## src/rtl/wb_copy_engine_if.sv

```systemverilog
// ---------------------------------------------------------------------------
// wb_copy_engine_if
//
// Pipelined Wishbone (classic-pipelined) bus bundle used between the block
// copy engine and the memory slave it drives.
//
// Signals:
//   cyc, stb, we   master -> slave   cycle, strobe, write enable
//   adr  [AW]      master -> slave   word address
//   dat_w [DW]     master -> slave   write data
//   dat_r [DW]     slave  -> master  read data
//   ack            slave  -> master  transaction acknowledge
//   stall          slave  -> master  request not accepted this cycle
//
// Modports:
//   master  the copy engine side
//   slave   the memory / interconnect side
// ---------------------------------------------------------------------------
interface wb_copy_engine_if #(
  parameter int AW = 16,
  parameter int DW = 16
);

  logic          cyc;
  logic          stb;
  logic          we;
  logic [AW-1:0] adr;
  logic [DW-1:0] dat_w;
  logic [DW-1:0] dat_r;
  logic          ack;
  logic          stall;

  modport master (
    output cyc, stb, we, adr, dat_w,
    input  dat_r, ack, stall
  );

  modport slave (
    input  cyc, stb, we, adr, dat_w,
    output dat_r, ack, stall
  );

endinterface

```

## src/rtl/wb_copy_engine.sv

```systemverilog
// ---------------------------------------------------------------------------
// wb_copy_engine
//
// Wishbone block-transfer master. Fills a run of words with a constant
// pattern or copies a run of words from one address range to another,
// one word at a time, with at most one bus transaction outstanding.
//
// Ports:
//   clk_i        clock (also the Wishbone clock)
//   rst_ni       asynchronous active-low reset
//   start_i      start a transfer (sampled in IDLE only)
//   mode_i       0 = copy, 1 = fill (latched on start)
//   src_adr_i    copy source start word address (latched on start)
//   dst_adr_i    destination start word address (latched on start)
//   len_i        word count, 0 = no-op (latched on start)
//   fill_dat_i   fill pattern (latched on start)
//   abort_i      stop after the word currently in flight
//   busy_o       transfer in progress
//   done_o       one-cycle completion pulse
//   aborted_o    last transfer ended because of an abort
//   wb           Wishbone master port (see wb_copy_engine_if)
// ---------------------------------------------------------------------------
module wb_copy_engine #(
  parameter int AW = 16,
  parameter int DW = 16
) (
  input  logic              clk_i,
  input  logic              rst_ni,
  input  logic              start_i,
  input  logic              mode_i,
  input  logic [AW-1:0]     src_adr_i,
  input  logic [AW-1:0]     dst_adr_i,
  input  logic [AW-1:0]     len_i,
  input  logic [DW-1:0]     fill_dat_i,
  input  logic              abort_i,
  output logic              busy_o,
  output logic              done_o,
  output logic              aborted_o,
  wb_copy_engine_if.master  wb
);

  typedef enum logic [2:0] {
    S_IDLE,
    S_RD_REQ,
    S_RD_WAIT,
    S_WR_REQ,
    S_WR_WAIT,
    S_DONE
  } state_e;

  state_e        state_q, state_d;
  logic          mode_q, mode_d;
  logic [AW-1:0] src_q, src_d;
  logic [AW-1:0] dst_q, dst_d;
  logic [AW-1:0] cnt_q, cnt_d;
  logic [DW-1:0] fill_q, fill_d;
  logic [DW-1:0] data_q, data_d;
  logic          abort_pend_q, abort_pend_d;
  logic          aborted_q, aborted_d;

  logic          busy_q, busy_d;
  logic          done_q, done_d;
  logic          cyc_q, cyc_d;
  logic          stb_q, stb_d;
  logic          we_q, we_d;
  logic [AW-1:0] adr_q, adr_d;
  logic [DW-1:0] dat_q, dat_d;

  logic          active;
  logic          stop_now;

  assign active = (state_q == S_RD_REQ)  || (state_q == S_RD_WAIT) ||
                  (state_q == S_WR_REQ)  || (state_q == S_WR_WAIT);

  // An abort raised in the very cycle the current word is acknowledged
  // still counts, so the transfer ends at this word boundary.
  assign stop_now = abort_pend_q || abort_i;

  always_comb begin
    state_d      = state_q;
    mode_d       = mode_q;
    src_d        = src_q;
    dst_d        = dst_q;
    cnt_d        = cnt_q;
    fill_d       = fill_q;
    data_d       = data_q;
    abort_pend_d = abort_pend_q;
    aborted_d    = aborted_q;

    if (active && abort_i) begin
      abort_pend_d = 1'b1;
    end

    unique case (state_q)
      S_IDLE: begin
        if (start_i) begin
          mode_d       = mode_i;
          src_d        = src_adr_i;
          dst_d        = dst_adr_i;
          cnt_d        = len_i;
          fill_d       = fill_dat_i;
          aborted_d    = 1'b0;
          abort_pend_d = 1'b0;
          if (len_i == '0) begin
            state_d = S_DONE;
          end else if (mode_i) begin
            state_d = S_WR_REQ;
          end else begin
            state_d = S_RD_REQ;
          end
        end
      end

      S_RD_REQ: begin
        if (!wb.stall) begin
          state_d = S_RD_WAIT;
        end
      end

      S_RD_WAIT: begin
        if (wb.ack) begin
          data_d  = wb.dat_r;
          state_d = S_WR_REQ;
        end
      end

      S_WR_REQ: begin
        if (!wb.stall) begin
          state_d = S_WR_WAIT;
        end
      end

      S_WR_WAIT: begin
        if (wb.ack) begin
          src_d = src_q + AW'(1);
          dst_d = dst_q + AW'(1);
          cnt_d = cnt_q - AW'(1);
          if ((cnt_q == AW'(1)) || stop_now) begin
            state_d = S_DONE;
            if (stop_now) begin
              aborted_d = 1'b1;
            end
          end else if (mode_q) begin
            state_d = S_WR_REQ;
          end else begin
            state_d = S_RD_REQ;
          end
        end
      end

      S_DONE: begin
        abort_pend_d = 1'b0;
        state_d      = S_IDLE;
      end

      default: begin
        state_d = S_IDLE;
      end
    endcase
  end

  // Outputs are derived from the next state so they are registered
  // alongside the state and line up with it cycle for cycle. Address and
  // write data come from the already-updated pointers, so they hold steady
  // while the slave stalls.
  always_comb begin
    cyc_d  = (state_d == S_RD_REQ) || (state_d == S_RD_WAIT) ||
             (state_d == S_WR_REQ) || (state_d == S_WR_WAIT);
    busy_d = cyc_d;
    stb_d  = (state_d == S_RD_REQ) || (state_d == S_WR_REQ);
    we_d   = (state_d == S_WR_REQ);
    done_d = (state_d == S_DONE);
    adr_d  = (state_d == S_RD_REQ) ? src_d : dst_d;
    dat_d  = mode_d ? fill_d : data_d;
  end

  always_ff @(posedge clk_i or negedge rst_ni) begin
    if (!rst_ni) begin
      state_q      <= S_IDLE;
      mode_q       <= 1'b0;
      src_q        <= '0;
      dst_q        <= '0;
      cnt_q        <= '0;
      fill_q       <= '0;
      data_q       <= '0;
      abort_pend_q <= 1'b0;
      aborted_q    <= 1'b0;
      busy_q       <= 1'b0;
      done_q       <= 1'b0;
      cyc_q        <= 1'b0;
      stb_q        <= 1'b0;
      we_q         <= 1'b0;
      adr_q        <= '0;
      dat_q        <= '0;
    end else begin
      state_q      <= state_d;
      mode_q       <= mode_d;
      src_q        <= src_d;
      dst_q        <= dst_d;
      cnt_q        <= cnt_d;
      fill_q       <= fill_d;
      data_q       <= data_d;
      abort_pend_q <= abort_pend_d;
      aborted_q    <= aborted_d;
      busy_q       <= busy_d;
      done_q       <= done_d;
      cyc_q        <= cyc_d;
      stb_q        <= stb_d;
      we_q         <= we_d;
      adr_q        <= adr_d;
      dat_q        <= dat_d;
    end
  end

  assign busy_o    = busy_q;
  assign done_o    = done_q;
  assign aborted_o = aborted_q;
  assign wb.cyc    = cyc_q;
  assign wb.stb    = stb_q;
  assign wb.we     = we_q;
  assign wb.adr    = adr_q;
  assign wb.dat_w  = dat_q;

endmodule

```

## src/flat_wrapper.sv

```systemverilog
// flat-port wrapper written by rule: the top's interface ports become plain ports
module wb_copy_engine_flat 
#(
  parameter int AW = 16,
  parameter int DW = 16
)
  (clk_i, rst_ni, start_i, mode_i, src_adr_i, dst_adr_i, len_i, fill_dat_i, abort_i, busy_o, done_o, aborted_o, wb_cyc, wb_stb, wb_we, wb_adr, wb_dat_w, wb_dat_r, wb_ack, wb_stall);
  wb_copy_engine_if #(.AW(AW), .DW(DW)) wb_i ();
  input  logic clk_i;
  input  logic rst_ni;
  input  logic start_i;
  input  logic mode_i;
  input  logic [AW-1:0] src_adr_i;
  input  logic [AW-1:0] dst_adr_i;
  input  logic [AW-1:0] len_i;
  input  logic [DW-1:0] fill_dat_i;
  input  logic abort_i;
  output logic busy_o;
  output logic done_o;
  output logic aborted_o;
  output wire logic [$bits(wb_i.cyc)-1:0] wb_cyc;
  output wire logic [$bits(wb_i.stb)-1:0] wb_stb;
  output wire logic [$bits(wb_i.we)-1:0] wb_we;
  output wire logic [$bits(wb_i.adr)-1:0] wb_adr;
  output wire logic [$bits(wb_i.dat_w)-1:0] wb_dat_w;
  input wire logic [$bits(wb_i.dat_r)-1:0] wb_dat_r;
  input wire logic [$bits(wb_i.ack)-1:0] wb_ack;
  input wire logic [$bits(wb_i.stall)-1:0] wb_stall;
  assign wb_cyc = wb_i.cyc;
  assign wb_stb = wb_i.stb;
  assign wb_we = wb_i.we;
  assign wb_adr = wb_i.adr;
  assign wb_dat_w = wb_i.dat_w;
  assign wb_i.dat_r = wb_dat_r;
  assign wb_i.ack = wb_ack;
  assign wb_i.stall = wb_stall;
  wb_copy_engine #(.AW(AW), .DW(DW)) u_core (.clk_i(clk_i), .rst_ni(rst_ni), .start_i(start_i), .mode_i(mode_i), .src_adr_i(src_adr_i), .dst_adr_i(dst_adr_i), .len_i(len_i), .fill_dat_i(fill_dat_i), .abort_i(abort_i), .busy_o(busy_o), .done_o(done_o), .aborted_o(aborted_o), .wb(wb_i));
endmodule
```

## config.mk

```make
export PLATFORM = ihp-sg13g2
export DESIGN_NAME = wb_copy_engine_flat
export DESIGN_NICKNAME = d
export VERILOG_FILES = /design/src/rtl/wb_copy_engine_if.sv /design/src/rtl/wb_copy_engine.sv /design/src/flat_wrapper.sv
export SDC_FILE = /design/constraint.sdc
export NUM_CORES = 1
export LEC_CHECK = 0
export BUFFER_PORTS_ARGS = -buffer_cell sg13g2_buf_2
export CORE_UTILIZATION = 61
export DETAILED_ROUTE_END_ITERATION = 12
export PLACE_DENSITY_LB_ADDON = 0.12
export SETUP_SLACK_MARGIN = 0.5
export SYNTH_ARGS = -nofsm -noshare
export SYNTH_HDL_FRONTEND = slang
export SYNTH_SLANG_ARGS = --single-unit
export TNS_END_PERCENT = 1
```

## constraint.sdc

```tcl
create_clock -name clk_i -period 3.3 [get_ports clk_i]
set_input_delay 0.66 -clock clk_i [delete_from_list [all_inputs] [get_ports clk_i]]
set_output_delay 0.66 -clock clk_i [all_outputs]
set_load 0.02 [all_outputs]
```

==> metrics.json, run 1 <==
{
  "outcome": {
    "run_status": "finished with violations",
    "failed_checks": "max-fanout violations"
  },
  "critical_path": {
    "cp_max_fo": 8,
    "arrival_ns": 2.62,
    "critPathRequiredTime_ns": 3.61,
    "critPathLaunchType": "primary input",
    "criticalPathCategory": "in -> reg",
    "worstSetupEndpointType": "flop"
  },
  "floorplanning": {
    "fp.dieW_um": 173.3,
    "start_util": 0.6220,
    "nWellTaps": 0,
    "top_level_ports": 125,
    "core.rowCount": 36,
    "core_region_area_mm2": 0.01875,
    "die_height_um": 173.3,
    "dieArea_mm2": 0.03002
  },
  "clock_tree": {
    "numCtsBuffers": 49,
    "clock_sinks": 122,
    "post_cts_hold_buffer_count": 0,
    "max-clock-path-buffers": 3,
    "cts_tree": "built",
    "cts.root.buffer_cell": "sg13g2_buf_4",
    "cts.repair.resized": 0,
    "clkTransAtPathRegs_ns": 0.04,
    "cts_post_setup_buffers_inserted": 0,
    "insertion_delay_to_the_later_sink_of_the_worst_skew_pair_ns": 0.43,
    "ctsHtreeMaxLevel": 5
  },
  "finish": {
    "nets": 930,
    "multi_input_comb_area_mm2": 0.005006,
    "drive_above_1_share": 0.2066,
    "seq_cell_area_mm2": 0.005977,
    "area_delta_synth_final_pct": 17.13,
    "layout.filler_cells": 847,
    "final_core_utilization": 0.7286,
    "antenna_cells_inserted": 0
  },
  "global_routing": {
    "via_count_of_the_first_global_routing_pass": 5637,
    "global_route.usage.total": 0.1072,
    "grt_overflow": 0,
    "grt_antenna_before_repair": 0,
    "grt_pass1_wl_um": 37790,
    "largest_net_degree_at_the_start_of_global_routing": 17
  },
  "detailed_routing": {
    "drc": 0,
    "wl_um": 24080,
    "metal3_length_um": 11120,
    "post_drt_wl_per_cell_um": 28.43,
    "dr.first_iter.drc_count": 379,
    "firstDrtPassIters": 4,
    "vias": 5637,
    "dr_wl_metal4_um": 749,
    "metal2_length_um": 12190,
    "final_antenna_net_count": 0,
    "vias_per_cell": 6.655
  },
  "logic_synthesis": {
    "synthDominantAreaCellType": "sg13g2_dfrbpq_1",
    "ys_warn_count": 1,
    "yosys_register_bits": 122,
    "syn-instance-count": 651,
    "syn_area_mm2": 0.01166,
    "synth_cell_type_count": 32,
    "synth.net_count": 738,
    "synth_sequential_area_ratio": 0.5126,
    "synth_top_cell_area_share": 0.5126,
    "postSynthAreaPerCell_um2": 17.91,
    "ys_top_cells_by_area": "sg13g2_dfrbpq_1 51%, sg13g2_mux2_1 11%, sg13g2_o21ai_1 3.5%",
    "synth_top_flop_cell": "sg13g2_dfrbpq_1"
  },
  "sta": {
    "report.final.slew_viol_count": 0,
    "setup-tns-final_ns": 0,
    "finalWorstPathRequiredPeriod_ns": 2.317,
    "slew-limit-headroom": 0.6783,
    "drv_fanout": 1,
    "setup-violations-final": 0,
    "worst_clock_skew_on_the_final_layout_ns": 0.01248,
    "maxClockFrequency_ghz": 0.4316,
    "layout_worst_path_cycle_share": 0.7021,
    "setup_repair_after_global_routing_missed_its_margin": "no",
    "worstMarginPinSlew_ns": 0.8066,
    "count_of_final_hold_check_violations": 0
  },
  "job": {
    "max-cap-violations": 0
  },
  "pwr": {
    "power_leakage_nw": 408.6,
    "power.density_mw_per_mm2": 475.1,
    "max-vdd-ir-drop_mv": 8.958
  },
  "worst_hold_path": {
    "hold_path.class": "reg -> reg"
  },
  "placement": {
    "globalplace.congestion": 0.5148,
    "numPortBuffers": 124,
    "hpwlAfterDp_um": 18250
  }
}
## path summary, 6_finish.rpt
check | cells after the start | start | to | slack, ns
worst max-delay path | 7 | start_i | u_core.wb.adr[6]$_DFF_PN0_ | 0.98
worst max register to register | 7 | u_core.state_q[2]$_DFF_PN0_ | u_core.wb.adr[6]$_DFF_PN0_ | 1.01
min in group asynchronous | 1 | rst_ni | u_core.cnt_q[11]$_DFFE_PN0P_ | 0.48
worst min register to register | 2 | u_core.cnt_q[14]$_DFFE_PN0P_ | u_core.cnt_q[14]$_DFFE_PN0P_ | 0.31
max in group asynchronous | 4 | rst_ni | u_core.fill_q[15]$_DFF_PN0_ | 2.00
worst min-delay path | 2 | u_core.cnt_q[14]$_DFFE_PN0P_ | u_core.cnt_q[14]$_DFFE_PN0P_ | 0.31
## synthesized netlist by cell type, types with 12 or more instances
| master | count |
|---|---|
| sg13g2_inv_1 | 31 |
| sg13g2_nor3_1 | 13 |
| sg13g2_a22oi_1 | 23 |
| sg13g2_o21ai_1 | 45 |
| sg13g2_nand2_1 | 37 |
| sg13g2_or2_1 | 12 |
| sg13g2_nand3_1 | 15 |
| sg13g2_nor2_1 | 36 |
| sg13g2_nor4_1 | 22 |
| sg13g2_a221oi_1 | 12 |
| sg13g2_nand4_1 | 23 |
| sg13g2_mux2_1 | 73 |
| sg13g2_buf_1 | 34 |
| sg13g2_dfrbpq_1 | 122 |
| sg13g2_a21oi_1 | 44 |
| sg13g2_and2_1 | 22 |
| sg13g2_nand3b_1 | 16 |
## state kept, by name, indices dropped and copies added (netlist names), 3 cells and up
name	flops
u_core.cnt_q	16
u_core.data_q	16
u_core.dst_q	16
u_core.fill_q	16
u_core.src_q	16
u_core.wb.adr	16
u_core.wb.dat_w	16
u_core.state_q	3
## cells by family (layout without fill, tap and decap cells)
family,count (synthesis),in the layout,synth area share
compound gates,134,134,0.1165
buf+inv,82,278,0.05820
flops,122,122,0.5126
xor+xnor,3,3,0.003735
simple gates,236,236,0.1922
mux,74,74,0.1169
## worst max-delay path, stage by stage
cell	delay [ns]
sg13g2_buf_2	0.09
sg13g2_nor2b_1	0.15
sg13g2_and2_1	0.21
sg13g2_a221oi_1	0.34
sg13g2_nand4_1	0.75
sg13g2_buf_1	0.26
sg13g2_mux2_1	0.16
## cell type report
| type | instances | share of cell area |
|---|---|---|
| inverters | 31 | 0.01235 |
| clock buffers | 49 | 0.06270 |
| clock inverters | 6 | 0.002391 |
| multi-input cells | 447 | 0.3665 |
| flip-flops and latches | 122 | 0.4376 |
| repair buffers | 192 | 0.1185 |
## stage by stage
step	cells	power, mW	setup slack [ns]	hold slack, ns	cell area (um^2)
floorplan	651	4.761	1.468	0.2698	11660
global placement	792	5.235	0.7808	0.2880	12770
detailed placement	792	5.312	0.6437	0.2962	12770
CTS	847	6.488	1.043	0.3095	13660
global route	847	6.822	0.8426	0.3299	13660
finish	847	6.490	0.9830	0.3150	13660
## report_power, final
| part | internal [mW] | switching, mW | total [mW] |
|---|---|---|---|
| registers | 3.03 | 0.293 | 3.32 |
| clock network | 0.724 | 0.445 | 1.17 |
| logic | 0.926 | 1.07 | 2.00 |
## layer usage
layer	vias up	share of wire	GRT usage
Metal5	-	0.0011	0
Metal2	2642	0.51	0.2642
Metal3	170	0.46	0.1731
Metal4	5	0.031	0.001948
Metal1	2820	-	-
## cell usage in the layout (no fill, tap or decap)
cell type,Yosys,routed
sg13g2_a21o_1,10,10
sg13g2_a21oi_1,44,44
sg13g2_a221oi_1,12,12
sg13g2_a22oi_1,23,23
sg13g2_and2_1,22,22
sg13g2_and3_1,7,7
sg13g2_and4_1,7,7
sg13g2_buf_1,34,68
sg13g2_buf_2,6,124
sg13g2_buf_4,8,33
sg13g2_buf_8,2,16
sg13g2_dfrbpq_1,122,122
sg13g2_inv_1,31,37
sg13g2_mux2_1,73,73
sg13g2_mux4_1,1,1
sg13g2_nand2_1,37,37
sg13g2_nand2b_1,11,11
sg13g2_nand3_1,15,15
sg13g2_nand3b_1,16,16
sg13g2_nand4_1,23,23
sg13g2_nor2_1,36,36
sg13g2_nor2_2,1,1
sg13g2_nor2b_1,10,10
sg13g2_nor3_1,13,13
sg13g2_nor4_1,22,22
sg13g2_nor4_2,1,1
sg13g2_o21ai_1,45,45
sg13g2_or2_1,12,12
sg13g2_or3_1,1,1
sg13g2_or4_1,2,2
sg13g2_xnor2_1,3,3
Note: power is estimated with default switching activity, not from simulation.
==> run 2, diff against run 1 <==
--- a/config.mk
+++ b/config.mk
@@ -5,8 +5,9 @@
 export SDC_FILE = /design/constraint.sdc
 export NUM_CORES = 1
 export LEC_CHECK = 0
+export ABC_AREA = 1
 export BUFFER_PORTS_ARGS = -buffer_cell sg13g2_buf_2
-export CORE_UTILIZATION = 61
+export CORE_UTILIZATION = 50
 export DETAILED_ROUTE_END_ITERATION = 12
 export PLACE_DENSITY_LB_ADDON = 0.12
 export SETUP_SLACK_MARGIN = 0.5
==> constraint.sdc (replaced) <==
create_clock -name clk_i -period 2.11 [get_ports clk_i]
set_input_delay 0.422 -clock clk_i [delete_from_list [all_inputs] [get_ports clk_i]]
set_output_delay 0.422 -clock clk_i [all_outputs]
set_load 0.02 [all_outputs]
==> metrics.json, run 2 <==
{
  "floorplanning": {
    "nWellTaps": 0,
    "dieArea_mm2": 0.03246,
    "fp.dieW_um": 180.2,
    "top_level_ports": 125,
    "core.rowCount": 38,
    "core_region_area_mm2": 0.02075,
    "die_height_um": 180.2,
    "start_util": 0.5078
  },
  "critical_path": {
    "r2r_cells": 13,
    "worstReg2RegEnd": "u_core.wb.adr[13]$_DFF_PN0_",
    "criticalPathCategory": "reg -> reg",
    "worstSetupEndpointType": "flop",
    "worstSetupStartpoint": "u_core.dst_q[1]$_DFF_PN0_",
    "critical_path.cell_chain": "nand2_1 -> nor2_2 -> nand4_1 -> buf_4 -> nor3_2 -> nand4_1 -> nor3_2 -> buf_1 -> nor2_1 -> o21ai_1 -> nand2_1 -> nand2_1 -> nand2_1",
    "cp_max_fo": 5,
    "reg2reg_setup_slack_ns": 0.49,
    "cp_slowest_stage_delay_ns": 0.23,
    "rr_startpoint": "u_core.dst_q[1]$_DFF_PN0_",
    "worst_path_max_delay_cell": "sg13g2_nand4_1",
    "critPathLaunchType": "flop",
    "critPathRequiredTime_ns": 2.35,
    "arrival_ns": 1.86,
    "crit_top_cell": "sg13g2_nand2_1"
  },
  "finish": {
    "most-common-layout-cells": "130 x sg13g2_buf_2, 120 x sg13g2_dfrbpq_1, 95 x sg13g2_nand2_1",
    "antenna_cells_inserted": 0,
    "layout.filler_cells": 1029,
    "drive_above_1_share": 0.2593,
    "area_delta_synth_final_pct": 29.22,
    "postLayoutCellArea_mm2": 0.01362,
    "final_core_utilization": 0.6561,
    "layoutNonFillerInstCount": 837,
    "nets": 920,
    "mostFrequentLayoutCell": "sg13g2_buf_2"
  },
  "global_routing": {
    "via_count_of_the_first_global_routing_pass": 5088,
    "largest_net_degree_at_the_start_of_global_routing": 17,
    "grt_overflow": 0,
    "grt_pass1_wl_um": 33230,
    "global_route.usage.total": 0.08752,
    "grt_antenna_before_repair": 0
  },
  "placement": {
    "hpwlAfterDp_um": 16290,
    "dpl.cell_count": 761,
    "globalplace.congestion": 0.5269,
    "placement.cell_area_mm2": 0.01186,
    "detailedPlace.worstSlack_ns": 0.1426,
    "numPortBuffers": 124
  },
  "detailed_routing": {
    "drc": 0,
    "vias_per_cell": 5.863,
    "final_antenna_net_count": 0,
    "post_drt_wl_per_cell_um": 25.20,
    "wl_um": 21090,
    "vias": 4907,
    "dr.first_iter.drc_count": 218,
    "firstDrtPassIters": 4
  },
  "sta": {
    "maxClockFrequency_ghz": 0.6164,
    "slew-limit-headroom": 0.8423,
    "report.final.slew_viol_count": 0,
    "setup-violations-final": 0,
    "worst_clock_skew_on_the_final_layout_ns": 0.008124,
    "drv_fanout": 1,
    "fin_ws_ns": 0.4876,
    "setup-tns-final_ns": 0,
    "setup_repair_after_global_routing_missed_its_margin": "yes",
    "finalWorstPathRequiredPeriod_ns": 1.622,
    "hold_ws_ns": 0.2620,
    "worstMarginPinSlew_ns": 0.3954,
    "count_of_final_hold_check_violations": 0,
    "layout_worst_path_cycle_share": 0.7689
  },
  "logic_synthesis": {
    "synth_top_flop_cell": "sg13g2_dfrbpq_1",
    "synthDominantAreaCellType": "sg13g2_dfrbpq_1",
    "ys_top_cells_by_area": "sg13g2_dfrbpq_1 57%, sg13g2_mux2_1 8.3%, sg13g2_nand2_1 6.7%",
    "ys_warn_count": 1,
    "yosys_register_bits": 122,
    "synth_sequential_area_ratio": 0.5672,
    "top_post_synthesis_cells_by_count": "122 x sg13g2_dfrbpq_1, 97 x sg13g2_nand2_1, 63 x sg13g2_inv_1",
    "postSynthAreaPerCell_um2": 17.42,
    "synth_cell_type_count": 28,
    "syn-instance-count": 605,
    "synthMostInstantiatedCell": "sg13g2_dfrbpq_1",
    "syn_area_mm2": 0.01054,
    "synth.net_count": 692,
    "synth_top_cell_area_share": 0.5672
  },
  "pwr": {
    "combPwrFrac": 0.246,
    "power_leakage_nw": 549.2,
    "max-vdd-ir-drop_mv": 13.16,
    "power_switching_share": 0.2470,
    "power.total_mw": 10.84,
    "power.internal_mw": 8.164,
    "p_seq_frac": 0.467,
    "power.density_mw_per_mm2": 796.2,
    "clock_power_share": 0.286,
    "netSwitchingPower_mw": 2.678
  },
  "clock_tree": {
    "clkTransAtPathRegs_ns": 0.02,
    "max-clock-path-buffers": 3,
    "ctsHtreeMaxLevel": 5,
    "cts.root.buffer_cell": "sg13g2_buf_8",
    "clock_sinks": 122,
    "numCtsBuffers": 49,
    "cts_tree": "built",
    "insertion_delay_to_the_later_sink_of_the_worst_skew_pair_ns": 0.36
  },
  "outcome": {
    "failed_checks": "max-fanout violations",
    "run_status": "finished with violations"
  },
  "job": {
    "max-cap-violations": 0
  },
  "worst_hold_path": {
    "hold_path.startpoint": "dst_adr_i[0]",
    "hold_path.class": "in -> reg",
    "hold-path-cell-count": 2,
    "holdPathEnd": "u_core.dst_q[0]$_DFF_PN0_"
  }
}
run 2: changes by cell type in the layout (fill, tap and decap cells not counted), sizes merged, moves of 8 or more:
cell    before  now
a21oi       44   26
a221oi      12    2
a22oi       23   15
and2        22    3
buf        241  251
inv         37   71
mux2        73   48
nand2       37  110
nand3       15   30
nand3b      16    8
nand4       23    6
nor4        23   10
o21ai       45   53
or2         12    0
run 2: area by class of cell:
class,instances,area [um^2],area share
clock buffer,49,1504,0.1105
inverter,65,366.5,0.02692
clock inverter,6,32.66,0.002398
sequential,122,5980,0.4392
timing repair buffer,202,1765,0.1296
multi-input combinational,393,3968,0.2914
run 2: routing by layer:
metal / vias up / routed length [um] / GRT usage
Metal1: 2584 / - / -
Metal2: 2214 / 11360 / 0.2207
Metal3: 107 / 9159 / 0.1374
Metal4: 2 / 562 / 0.001372
Metal5: - / 11 / 0
run 2: logic make-up after synthesis:
kind of cell | count (synthesis) | share of synthesized area
muxes | 48 | 0.08265
xor gates and xnor gates | 1 | 0.001377
buffers and inverters | 90 | 0.05906
and+or+nand+nor | 243 | 0.1975
AOI/OAI and AO/OA | 101 | 0.09224
DFF | 122 | 0.5672
run 2: worst max path at each step:
stage	endpoint	slack (ns)
floorplan	u_core.wb.adr[15]$_DFF_PN0_	0.51
global placement	u_core.wb.adr[15]$_DFF_PN0_	0.21
detailed placement	u_core.wb.adr[15]$_DFF_PN0_	0.14
CTS	u_core.wb.adr[15]$_DFF_PN0_	0.44
global route	u_core.wb.adr[15]$_DFF_PN0_	0.37
finish	u_core.wb.adr[13]$_DFF_PN0_	0.49
run 2: power groups by stage:
| stage | Clock, mW | Combinational [mW] | Sequential [mW] |
|---|---|---|---|
| after floorplan | 0 | 1.66 | 5.16 |
| after global placement | 0 | 2.56 | 5.06 |
| after detailed placement | 0 | 2.62 | 5.08 |
| after CTS | 3.13 | 2.64 | 5.07 |
| after global routing | 3.26 | 2.98 | 5.14 |
| final | 3.10 | 2.67 | 5.07 |
run 2: repair_timing:
item,4_1_cts,5_1_grt
pin swaps,0,13
hold buffers,0,0
setup buffers,0,21
endpoints found under the setup margin,30,48
gates resized for setup,4,7
run 2: worst max-delay path: cells and delay by family (launching register included):
| family | cells | cell delay (ns) |
|---|---|---|
| simple gates | 10 | 1.05 |
| buf+inv | 2 | 0.21 |
| flops | 1 | 0.20 |
| compound gates | 1 | 0.04 |
==> run 3, diff against run 2 <==
--- a/config.mk
+++ b/config.mk
@@ -7,7 +7,7 @@
 export LEC_CHECK = 0
 export ABC_AREA = 1
 export BUFFER_PORTS_ARGS = -buffer_cell sg13g2_buf_2
-export CORE_UTILIZATION = 50
+export CORE_UTILIZATION = 55
 export DETAILED_ROUTE_END_ITERATION = 12
 export PLACE_DENSITY_LB_ADDON = 0.12
 export SETUP_SLACK_MARGIN = 0.5
==> constraint.sdc (replaced) <==
create_clock -name clk_i -period 1.55 [get_ports clk_i]
set_input_delay 0.31 -clock clk_i [delete_from_list [all_inputs] [get_ports clk_i]]
set_output_delay 0.31 -clock clk_i [all_outputs]
set_load 0.02 [all_outputs]
==> metrics.json, run 3 (synthesized netlist as in run 2, its figures left out) <==
{
  "floorplanning": {
    "core_region_area_mm2": 0.01875,
    "top_level_ports": 125,
    "start_util": 0.5621,
    "dieArea_mm2": 0.03007,
    "nWellTaps": 0,
    "core.rowCount": 36,
    "fp.dieW_um": 173.4,
    "die_height_um": 173.4
  },
  "finish": {
    "area_delta_synth_final_pct": 26.81,
    "drive_above_1_share": 0.3116,
    "nets": 943,
    "layoutNonFillerInstCount": 860,
    "most-common-layout-cells": "145 x sg13g2_buf_2, 111 x sg13g2_dfrbpq_1, 82 x sg13g2_nand2_1",
    "mostFrequentLayoutCell": "sg13g2_buf_2",
    "antenna_cells_inserted": 0
  },
  "sta": {
    "drv_fanout": 1,
    "setup_repair_after_global_routing_missed_its_margin": "yes",
    "finalWorstPathRequiredPeriod_ns": 1.551,
    "report.final.slew_viol_count": 0,
    "layout_worst_path_cycle_share": 1.001,
    "count_of_final_hold_check_violations": 0,
    "worst_clock_skew_on_the_final_layout_ns": 0.009406,
    "slew-limit-headroom": 0.8881,
    "setup-violations-final": 1,
    "maxClockFrequency_ghz": 0.6447,
    "worstMarginPinSlew_ns": 0.2806,
    "fin_ws_ns": -0.001216
  },
  "critical_path": {
    "criticalPathCategory": "reg -> reg",
    "critPathBufInv": 1,
    "critical_path.cell_chain": "nand2_2 -> nor2_2 -> nand4_1 -> nor3_2 -> nand4_1 -> buf_2 -> nor3_2 -> nand2_2 -> nand2_2 -> o21ai_1 -> nand2_1 -> nand2_2",
    "crit_family": "simple AND/OR/NAND/NOR gates",
    "critical_path_depth": 12,
    "crit_top_cell": "sg13g2_nand2_2",
    "cp_max_fo": 4,
    "rr_startpoint": "u_core.dst_q[1]$_DFF_PN0_",
    "worstSetupEndpointType": "flop",
    "worstReg2RegEnd": "u_core.wb.adr[14]$_DFF_PN0_",
    "cp_slowest_stage_delay_ns": 0.21,
    "reg2reg_setup_slack_ns": -0.001,
    "critPathLaunchType": "flop",
    "worst_path_max_delay_cell": "sg13g2_dfrbpq_2",
    "arrival_ns": 1.86,
    "critPathRequiredTime_ns": 1.85,
    "r2r_cells": 12
  },
  "worst_hold_path": {
    "hold-path-cell-count": 3,
    "hold_path.class": "in -> reg",
    "hold_path.startpoint": "dst_adr_i[8]",
    "holdPathEnd": "u_core.dst_q[8]$_DFF_PN0_"
  },
  "global_routing": {
    "grt_pass1_wl_um": 34650,
    "largest_net_degree_at_the_start_of_global_routing": 17,
    "grt_antenna_before_repair": 0,
    "via_count_of_the_first_global_routing_pass": 5266,
    "global_route.usage.total": 0.09926,
    "grt_overflow": 0
  },
  "placement": {
    "numPortBuffers": 124,
    "dpl.cell_count": 798,
    "hpwlAfterDp_um": 16530,
    "globalplace.congestion": 0.5164
  },
  "clock_tree": {
    "post_cts_hold_buffer_count": 0,
    "numCtsBuffers": 49,
    "ctsHtreeMaxLevel": 5,
    "clock_sinks": 122,
    "insertion_delay_to_the_later_sink_of_the_worst_skew_pair_ns": 0.43,
    "max-clock-path-buffers": 3,
    "clkTransAtPathRegs_ns": 0.04,
    "cts.root.buffer_cell": "sg13g2_buf_4",
    "cts_tree": "built"
  },
  "pwr": {
    "power.density_mw_per_mm2": 1004,
    "power_leakage_nw": 419.6,
    "power.total_mw": 13.42,
    "max-vdd-ir-drop_mv": 17.86
  },
  "detailed_routing": {
    "post_drt_wl_per_cell_um": 25.45,
    "final_antenna_net_count": 0,
    "vias_per_cell": 5.742,
    "drc": 0,
    "firstDrtPassIters": 4,
    "dr.first_iter.drc_count": 201,
    "wl_um": 21890,
    "vias": 4938
  },
  "job": {
    "max-cap-violations": 0
  },
  "outcome": {
    "failed_checks": "max-fanout violations, negative setup slack",
    "run_status": "finished with violations"
  }
}
==> run 3: changes by cell type in the layout (fill, tap and decap cells not counted), sizes merged <==
cell	delta
buf	+23
==> run 3: per-stage QoR <==
| stage | cell area, um^2 | setup slack [ns] | hold slack, ns | util | TNS (ns) |
|---|---|---|---|---|---|
| after floorplan | 10540 | 0.06550 | 0.2681 | - | 0 |
| after global placement | 12170 | -0.07199 | 0.2936 | 0.6492 | -0.4221 |
| after detailed placement | 12170 | -0.08106 | 0.2995 | 0.6492 | -0.3990 |
| after CTS | 13080 | 0.03563 | 0.07055 | 0.6978 | 0 |
| after global routing | 13360 | -0.1146 | 0.05978 | 0.7128 | -0.4382 |
| final | 13360 | -0.001216 | 0.08265 | 0.7128 | -0.001216 |
==> run 3: final cells by class <==
cell class              instances  area [um^2]
clock buffers                  49        856.4
clock inverters                 6        32.66
fillers                       906         5383
flip-flops and latches        122         5997
inverters                      65        377.4
multi-input cells             393         4064
repair buffers                225         2036
==> run 3: how the worst max path moves through the flow <==
| stage | end | slack, ns | startpoint |
|---|---|---|---|
| after floorplan | u_core.wb.adr[15]$_DFF_PN0_ | 0.07 | wb_ack |
| after global placement | u_core.wb.adr[14]$_DFF_PN0_ | -0.07 | start_i |
| after detailed placement | u_core.wb.adr[15]$_DFF_PN0_ | -0.08 | wb_ack |
| after CTS | u_core.wb.adr[14]$_DFF_PN0_ | 0.04 | u_core.dst_q[0]$_DFF_PN0_ |
| after global routing | u_core.wb.adr[15]$_DFF_PN0_ | -0.11 | u_core.dst_q[0]$_DFF_PN0_ |
| final | u_core.wb.adr[14]$_DFF_PN0_ | -0.001 | u_core.dst_q[1]$_DFF_PN0_ |
==> run 3: power breakdown <==
group	switching, mW	internal (mW)
logic	2.15	1.88
clock network	0.940	1.54
registers	0.487	6.42
total	3.57	9.84
==> run 3: routing by layer <==
metal | GRT usage | routed length (um) | vias up
Metal2 | 0.2534 | 11760 | 2216
Metal1 | - | - | 2632
Metal3 | 0.1548 | 9616 | 90
Metal5 | 0 | 0 | -
Metal4 | 0 | 510 | 0
==> run 3: what timing repair did <==
item	4_1_cts	5_1_grt
pin swaps	0	33
setup endpoints to repair	125	148
resized for setup	2	57
setup buffers	1	6
==> run 3: worst register-to-register path: stages (launching register included) <==
cell	delay (ns)
sg13g2_dfrbpq_2	0.21
sg13g2_nand2_2	0.05
sg13g2_nor2_2	0.08
sg13g2_nand4_1	0.18
sg13g2_nor3_2	0.15
sg13g2_nand4_1	0.12
sg13g2_buf_2	0.12
sg13g2_nor3_2	0.16
sg13g2_nand2_2	0.10
sg13g2_nand2_2	0.04
sg13g2_o21ai_1	0.10
sg13g2_nand2_1	0.07
sg13g2_nand2_2	0.06
